$ cat config.mk
export PLATFORM = ihp-sg13g2
export DESIGN_NAME = mtm_alu_deserializer
export DESIGN_NICKNAME = d
export VERILOG_FILES = /design/src/rtl/mtm_alu_deserializer.sv
export SDC_FILE = /design/constraint.sdc
export NUM_CORES = 1
export LEC_CHECK = 0
export ABC_CLOCK_PERIOD_IN_PS = 1700
export BUFFER_PORTS_ARGS = -buffer_cell sg13g2_buf_2
export CAP_MARGIN = 15
export CORE_AREA = 18 18 170 173
export CTS_BUF_LIST = sg13g2_buf_8
export CTS_CLUSTER_SIZE = 5
export DETAILED_ROUTE_END_ITERATION = 7
export DIE_AREA = 0 0 188 191
export HOLD_SLACK_MARGIN = 0.06
export PLACE_DENSITY = 0.74
export REMOVE_ABC_BUFFERS = 1
export SYNTH_ARGS = -nofsm -noshare
export SYNTH_HDL_FRONTEND = slang
export SYNTH_SLANG_ARGS = --single-unit
$ cat constraint.sdc
create_clock -name clk -period 1.7 [get_ports clk]
set_input_delay 0.34 -clock clk [delete_from_list [all_inputs] [get_ports clk]]
set_output_delay 0.34 -clock clk [all_outputs]
set_load 0.02 [all_outputs]
$ cat src/rtl/mtm_alu_deserializer.sv
// mtm_alu_deserializer: decodes 11-bit serial frames into one {A,B,op} request or an error pulse
module mtm_alu_deserializer (
    input  logic        clk,
    input  logic        rst_n,
    input  logic        sin,
    output logic        out_valid,
    output logic [31:0] a_out,
    output logic [31:0] b_out,
    output logic [2:0]  op_out,
    output logic        err_valid,
    output logic [2:0]  err_flags
);
    typedef enum logic [1:0] {IDLE, RX, CHK} state_t;
    state_t      state;
    logic [3:0]  bit_cnt, byte_cnt, crc, crc_nxt;
    logic [7:0]  sh;
    logic [31:0] a_sh, b_sh;
    logic        typ, ovf, crc_en, crc_bit;
    // CRC runs serially over data bits, then over the CTL frame's implicit 1 and its opcode
    always_comb begin
        crc_en  = state == RX && bit_cnt != 4'd0 && bit_cnt != 4'd9 && (typ ? bit_cnt <= 4'd4 : byte_cnt < 4'd8);
        crc_bit = (typ && bit_cnt == 4'd1) ? 1'b1 : sin;
        crc_nxt = {crc[2:0], 1'b0} ^ ((crc[3] ^ crc_bit) ? 4'b0011 : 4'b0000);
    end
    always_ff @(posedge clk or negedge rst_n) begin
        if (!rst_n) begin
            state     <= IDLE;
            bit_cnt   <= '0;
            byte_cnt  <= '0;
            crc       <= '0;
            sh        <= '0;
            a_sh      <= '0;
            b_sh      <= '0;
            typ       <= 1'b0;
            ovf       <= 1'b0;
            out_valid <= 1'b0;
            err_valid <= 1'b0;
            err_flags <= '0;
            a_out     <= '0;
            b_out     <= '0;
            op_out    <= '0;
        end else begin
            out_valid <= 1'b0;
            err_valid <= 1'b0;
            if (crc_en) crc <= crc_nxt;
            case (state)
                IDLE, CHK: begin
                    state   <= sin ? IDLE : RX;
                    bit_cnt <= '0;
                end
                RX: begin
                    bit_cnt <= bit_cnt + 4'd1;
                    if (bit_cnt == 4'd0) typ <= sin;
                    if (bit_cnt != 4'd0 && bit_cnt != 4'd9) sh <= {sh[6:0], sin};
                    if (bit_cnt == 4'd9) begin
                        state <= CHK;
                        if (!sin || typ) begin
                            byte_cnt <= '0;
                            ovf      <= 1'b0;
                            crc      <= '0;
                        end
                        if (!sin) begin
                            err_valid <= 1'b1;
                            err_flags <= 3'b100;
                        end else if (!typ) begin
                            if (byte_cnt == 4'd8) ovf <= 1'b1;
                            else begin
                                byte_cnt <= byte_cnt + 4'd1;
                                if (byte_cnt[2]) a_sh[{~byte_cnt[1:0], 3'b000} +: 8] <= sh;
                                else b_sh[{~byte_cnt[1:0], 3'b000} +: 8] <= sh;
                            end
                        end else if (byte_cnt != 4'd8 || ovf) begin
                            err_valid <= 1'b1;
                            err_flags <= 3'b100;
                        end else if (sh[3:0] != crc) begin
                            err_valid <= 1'b1;
                            err_flags <= 3'b010;
                        end else if (sh[5]) begin
                            err_valid <= 1'b1;
                            err_flags <= 3'b001;
                        end else begin
                            out_valid <= 1'b1;
                            a_out     <= a_sh;
                            b_out     <= b_sh;
                            op_out    <= sh[6:4];
                        end
                    end
                end
                default: state <= IDLE;
            endcase
        end
    end
endmodule

==> run metrics, run 1 <==
Yosys reg bits roughly 160; drt wl/cell 31.2 um; P_leak around 0.69 uW; fin crit share 89.4%; placed cell areas 12,500 um^2; crit start category register; hold-fix buffer count after cts 0; Die X about 190 um; Fill cells 1,084; fmax approximately 660 MHz; Synth Flop Type dfrbpq_1; Sink Count approximately 160; Buf/Inv on CP 2; Post-route DRC 0; PortBufs 73; DRT iter0 DRCs between 150 and 200; insertion delay to the later sink of the worst-skew pair around 300 ps; Pwr per Cell Area between 700 and 800 nW/um^2; Post-DRT Antenna Nets 0; Nets between 500 and 600; clock root buffer master buf_8; DRT Pass-1 Iters 4; crit-path leading delay family simple AND/OR/NAND/NOR gates; Die ar. roughly 36,000 um^2; GRT Total Usage roughly 7.1%; final WL 18,500 um; fin util about 60%; fin area 13,600 um^2; io pins between 70 and 80; Worst path slowest cell dfrbpq_1; crit-path cells xnor2_1 > nand4_1 > nor3_2 > nand3_1 > buf_2 > buf_1 > mux2_1; largest net degree at the start of global routing 17; GP Congestion 0.499; overall power 10,100 uW; CTS Buf Count 49; Post-CTS Resized 0; Setup Viol. Count Final 0; crit path capture type register; Final HPWL DP ~13,000 um; Final Slew Violations 0; Via density ~6.3; number of antenna diodes 0; H-tree Lvls 5; failing checks fanout limit; area of the core between 20,000 and 25,000 um^2; Netlist cell types 29; Cells after Synth 439; status finished, violations left; Min-Delay Path Class input port to register; synthesized area per cell 26.9 um^2; Crit path largest cell delay ~280 ps; Worst EP required ~1900 ps; Rows 40; max cap viols 0; Max IR drop VDD 0.00664 V; kind of critical path register to register; Vias about 3,700; Initial Util 51.6%; first-pass GRT wire length just under 30,000 um; layout cell share with drive strength beyond 1 roughly a quarter; vias in the first global route about 4,100; Final Hold Viols 0; Die Y between 150 and 200 um; register area share after synthesis between 60% and 70%; Tapcell Cnt 0; Max clock buf depth 3; CP arrival around 1700 ps; yosys warns 1; slew at the pin closest to its max-slew limit around 320 ps; Slew headroom 87.3%; # Post-CTS Setup Buffers 0; critical path peak fanout 8; TritonCTS clock tree built; area delta synth->final 15.4%; initial antenna violation count 0; GR Overflow Total 0; min Tclk post-route 1520 ps; unrepaired setup endpoints after global routing no; Setup Skew roughly 5.2 ps; Syn Std Cell Area 11,800 um^2; max-fanout violation count 1; clock transition at the registers of the reported paths around 30 ps
## worst paths after layout
check                            end    start  cells past startpoint  slack, ps
max                        a_out[27]    sh[0]                      7        180
min                         state[0]      sin                      2        250
max reg2reg                a_out[27]    sh[0]                      7        180
min reg2reg                  a_sh[5]  a_sh[5]                      2        300
max in group asynchronous   b_sh[25]    rst_n                      4        850
min in group asynchronous  a_out[27]    rst_n                      1        290
## kinds of logic (layout without fill, tap and decap cells)
logic type / Yosys count / after routing / share of synthesized area (%)
muxes: 137 / 137 / 21.0
xor gates and xnor gates: 10 / 10 / 1.23
buffers and inverters: 45 / 198 / 4.94
DFF: 159 / 159 / 65.9
AOI/OAI and AO/OA: 26 / 26 / 2.04
other: 1 / 1 / 0.0614
and+or+nand+nor: 61 / 61 / 4.85
## placed cells by master (no fill, tap or decap), drive strengths merged
| cell type | n |
|---|---|
| nor2b | 9 |
| nand4 | 2 |
| xor2 | 2 |
| dfrbpq | 159 |
| nand2 | 11 |
| inv | 10 |
| mux2 | 137 |
| nor4 | 3 |
| buf | 188 |
| o21ai | 11 |
| tielo | 1 |
| a22oi | 1 |
| or2 | 3 |
| nor2 | 12 |
| xnor2 | 8 |
| and2 | 3 |
| a21oi | 13 |
| a21o | 1 |
| nand2b | 5 |
| nor3 | 6 |
| nand3 | 7 |
## report_power, final
| part | switching, uW | internal [uW] |
|---|---|---|
| registers | 259 | 5620 |
| logic | 579 | 457 |
| clock network | 1080 | 2110 |
## per-layer routing
metal,share of wire (%),wire length (um),GRT usage (%)
Metal2,56,10300,18.4
Metal3,43,7950,10.8
Metal4,1.2,215,0.0503
Metal5,0,0,0
## state kept, by name, indices dropped and copies added (netlist names)
name       cells
typ            1
state          2
ovf            1
crc            4
op_out         2
b_sh          32
a_sh          32
err_valid      1
a_out         32
err_flags      3
byte_cnt       4
bit_cnt        4
out_valid      1
b_out         32
sh             8
## cells in the mapped netlist, types with 3 or more instances
master / n / share of area [%]
buf_2: 5 / 0.38
buf_16: 3 / 1.2
inv_1: 9 / 0.41
nor2b_1: 9 / 0.69
nand2b_1: 4 / 0.31
o21ai_1: 11 / 0.84
mux2_1: 137 / 21
nor2_1: 12 / 0.74
or2_1: 3 / 0.23
dfrbpq_1: 159 / 66
nand3_1: 7 / 0.54
and2_1: 3 / 0.23
nor3_2: 3 / 0.41
a21oi_1: 13 / 1.0
buf_4: 14 / 1.7
nand2_1: 10 / 0.61
xnor2_1: 8 / 0.98
buf_1: 11 / 0.68
buf_8: 3 / 0.60
nor3_1: 3 / 0.23
## cell type report
class	instances	area, um^2	share of cell area, %
Sequential cell	159	7790	57.1
Clock inverter	1	5.44	0.0399
Inverter	9	49.0	0.359
Tie cell	1	7.26	0.0532
Clock buffer	49	1160	8.47
Multi-Input combinational cell	234	3450	25.3
Timing Repair Buffer	139	1190	8.74
## metrics by stage
step | worst slack (ps) | hold slack, ps | setup TNS, ps | cells
4_1_cts | 162 | 244 | 0 | 592
3_3_place_gp | 108 | 277 | 0 | 542
2_1_floorplan | -1680 | 262 | -112620 | 403
3_5_place_dp | 68.0 | 289 | 0 | 542
6_report | 180 | 254 | 0 | 592
5_1_grt | 45.9 | 245 | 0 | 592
No activity file was read; power rests on OpenSTA's default activity.
==> run 2: changes to the inputs <==
CORE_AREA = 18 18 182 185   (was 18 18 170 173)
DIE_AREA = 0 0 200 203   (was 0 0 188 191)
PLACE_DENSITY = 0.65   (was 0.74)
==> run metrics, run 2 (synthesis gave the netlist of run 1 again) <==
Post-CTS Resized 0 (unchanged); PortBufs 73 (unchanged); max cap viols 0 (unchanged); hold-fix buffer count after cts 0 (unchanged); kind of critical path register to register; fmax 663 MHz (+0.72%); Final Slew Violations 0 (unchanged); final WL 19,000 um (+3.1%); max-fanout violation count 1 (unchanged); crit start category register; first-pass GRT wire length 29,600 um (+1.3%); Sink Count 159 (unchanged); clock root buffer master buf_8; GR Overflow Total 0 (unchanged); setup TNS 0 ps (unchanged); TritonCTS clock tree built; Post-DRT Antenna Nets 0 (unchanged); DRT Pass-1 Iters 4 (unchanged); Vias 3,652 (-2.0%); crit path capture type register; P_leak 0.907 uW (+32%); DRT iter0 DRCs 145 (-9.9%); Initial Util 44.5% (-7.1 points); Worst EP required 1870 ps (about the same); min Tclk post-route 1510 ps (-10.8 ps); commonest cells after routing, fill and taps aside dfrbpq_1, mux2_1, buf_2, buf_8, buf_1; io pins 75 (unchanged); commonest non-fill, non-tap cell in the layout dfrbpq_1; Setup Skew 12.8 ps (+7.68 ps); Slew headroom 88.1% (+0.81 points); slew at the pin closest to its max-slew limit 299 ps (-20.4 ps); fin util 51.3% (-8.2 points); Die X 200 um (+6.4%); area of the core 26,600 um^2 (+16%); Post-route DRC 0 (unchanged); GRT Total Usage 6.47% (-0.61 points); Tapcell Cnt 0 (unchanged); layout cell share with drive strength beyond 1 25.1% (+0.47 points); insertion delay to the later sink of the worst-skew pair 310 ps (about the same); pre-CTS setup slack 54.4 ps (-13.7 ps); Max IR drop VDD 0.0187 V (+180%); Max clock buf depth 3 (unchanged); Setup Viol. Count Final 0 (unchanged); unrepaired setup endpoints after global routing no; failing checks fanout limit; Pwr per Cell Area 740 nW/um^2 (about the same); largest net degree at the start of global routing 17 (unchanged); Min-Delay Path Class input port to register; vias in the first global route 4,190 (+1.3%); fin crit share 88.8% (-0.64 points); CTS Buf Count 49 (unchanged); Rows 43 (+7.5%); initial antenna violation count 0 (unchanged); clock transition at the registers of the reported paths 20 ps (about the same); critical path peak fanout 8 (unchanged); area delta synth->final 15.3% (about the same); status finished, violations left; Final HPWL DP 13,700 um (+2.5%); GP Congestion 0.496 (-0.50%); H-tree Lvls 5 (unchanged); number of antenna diodes 0 (unchanged); CP arrival 1680 ps (-20 ps); Die ar. 40,600 um^2 (+13%); final worst slack 191 ps (+10.8 ps); Die Y 203 um (+6.3%); Nets 593 (-0.50%); Final Hold Viols 0 (unchanged); drt wl/cell 32.3 um (+3.6%); Via density 6.20 (-1.5%)
-- run 2: power by group --
part | internal (uW) | switching (uW)
combinational | 458 | 579
sequential | 5620 | 251
clock | 2110 | 1080
-- run 2: final timing paths --
path | start | end | slack (ps) | cells past startpoint
worst max-delay path | typ | b_sh[16] | 190 | 6
worst min register to register | a_sh[5] | a_sh[5] | 290 | 2
worst min-delay path | sin | state[0] | 230 | 2
worst max register to register | typ | b_sh[16] | 190 | 6
min in group asynchronous | rst_n | b_sh[16] | 410 | 2
max in group asynchronous | rst_n | b_out[26] | 890 | 4
-- run 2: layout make-up --
| cell class | count | area [um^2] |
|---|---|---|
| Fill cell | 1423 | 13000 |
| Sequential cell | 159 | 7790 |
| Multi-Input combinational cell | 234 | 3450 |
| Timing Repair Buffer | 136 | 1180 |
| Clock buffer | 49 | 1160 |
| Inverter | 9 | 49.0 |
| Tie cell | 1 | 7.26 |
| Clock inverter | 1 | 5.44 |
-- run 2: layer usage --
metal,track usage (%),wire [um],vias up
Metal1,-,-,1952
Metal2,14.9,9940,1677
Metal3,11.3,8920,23
Metal4,0,162,0
Metal5,0,0,-
-- run 2: repair_timing --
| action | CTS | global route |
|---|---|---|
| setup buffers | 0 | 1 |
| endpoints found under the setup margin | 0 | 10 |
| endpoints found under the hold margin | 0 | 0 |
-- run 2: per-stage QoR --
stage | area (um^2) | hold slack (ps) | cells | total power [uW]
finish | 13600 | 231 | 589 | 10100
global route | 13600 | 204 | 589 | 10500
CTS | 13600 | 229 | 588 | 10100
detailed placement | 12500 | 284 | 538 | 6960
global placement | 12500 | 275 | 538 | 6930
floorplan | 11300 | 262 | 403 | 6490
-- run 2: worst max-delay path, stage by stage (launching register included) --
cell and delay (ps):
dfrbpq_1 220, nand2b_2 190, nor4_2 310, nand2_2 170
nor3_2 110, buf_2 180, mux2_1 190
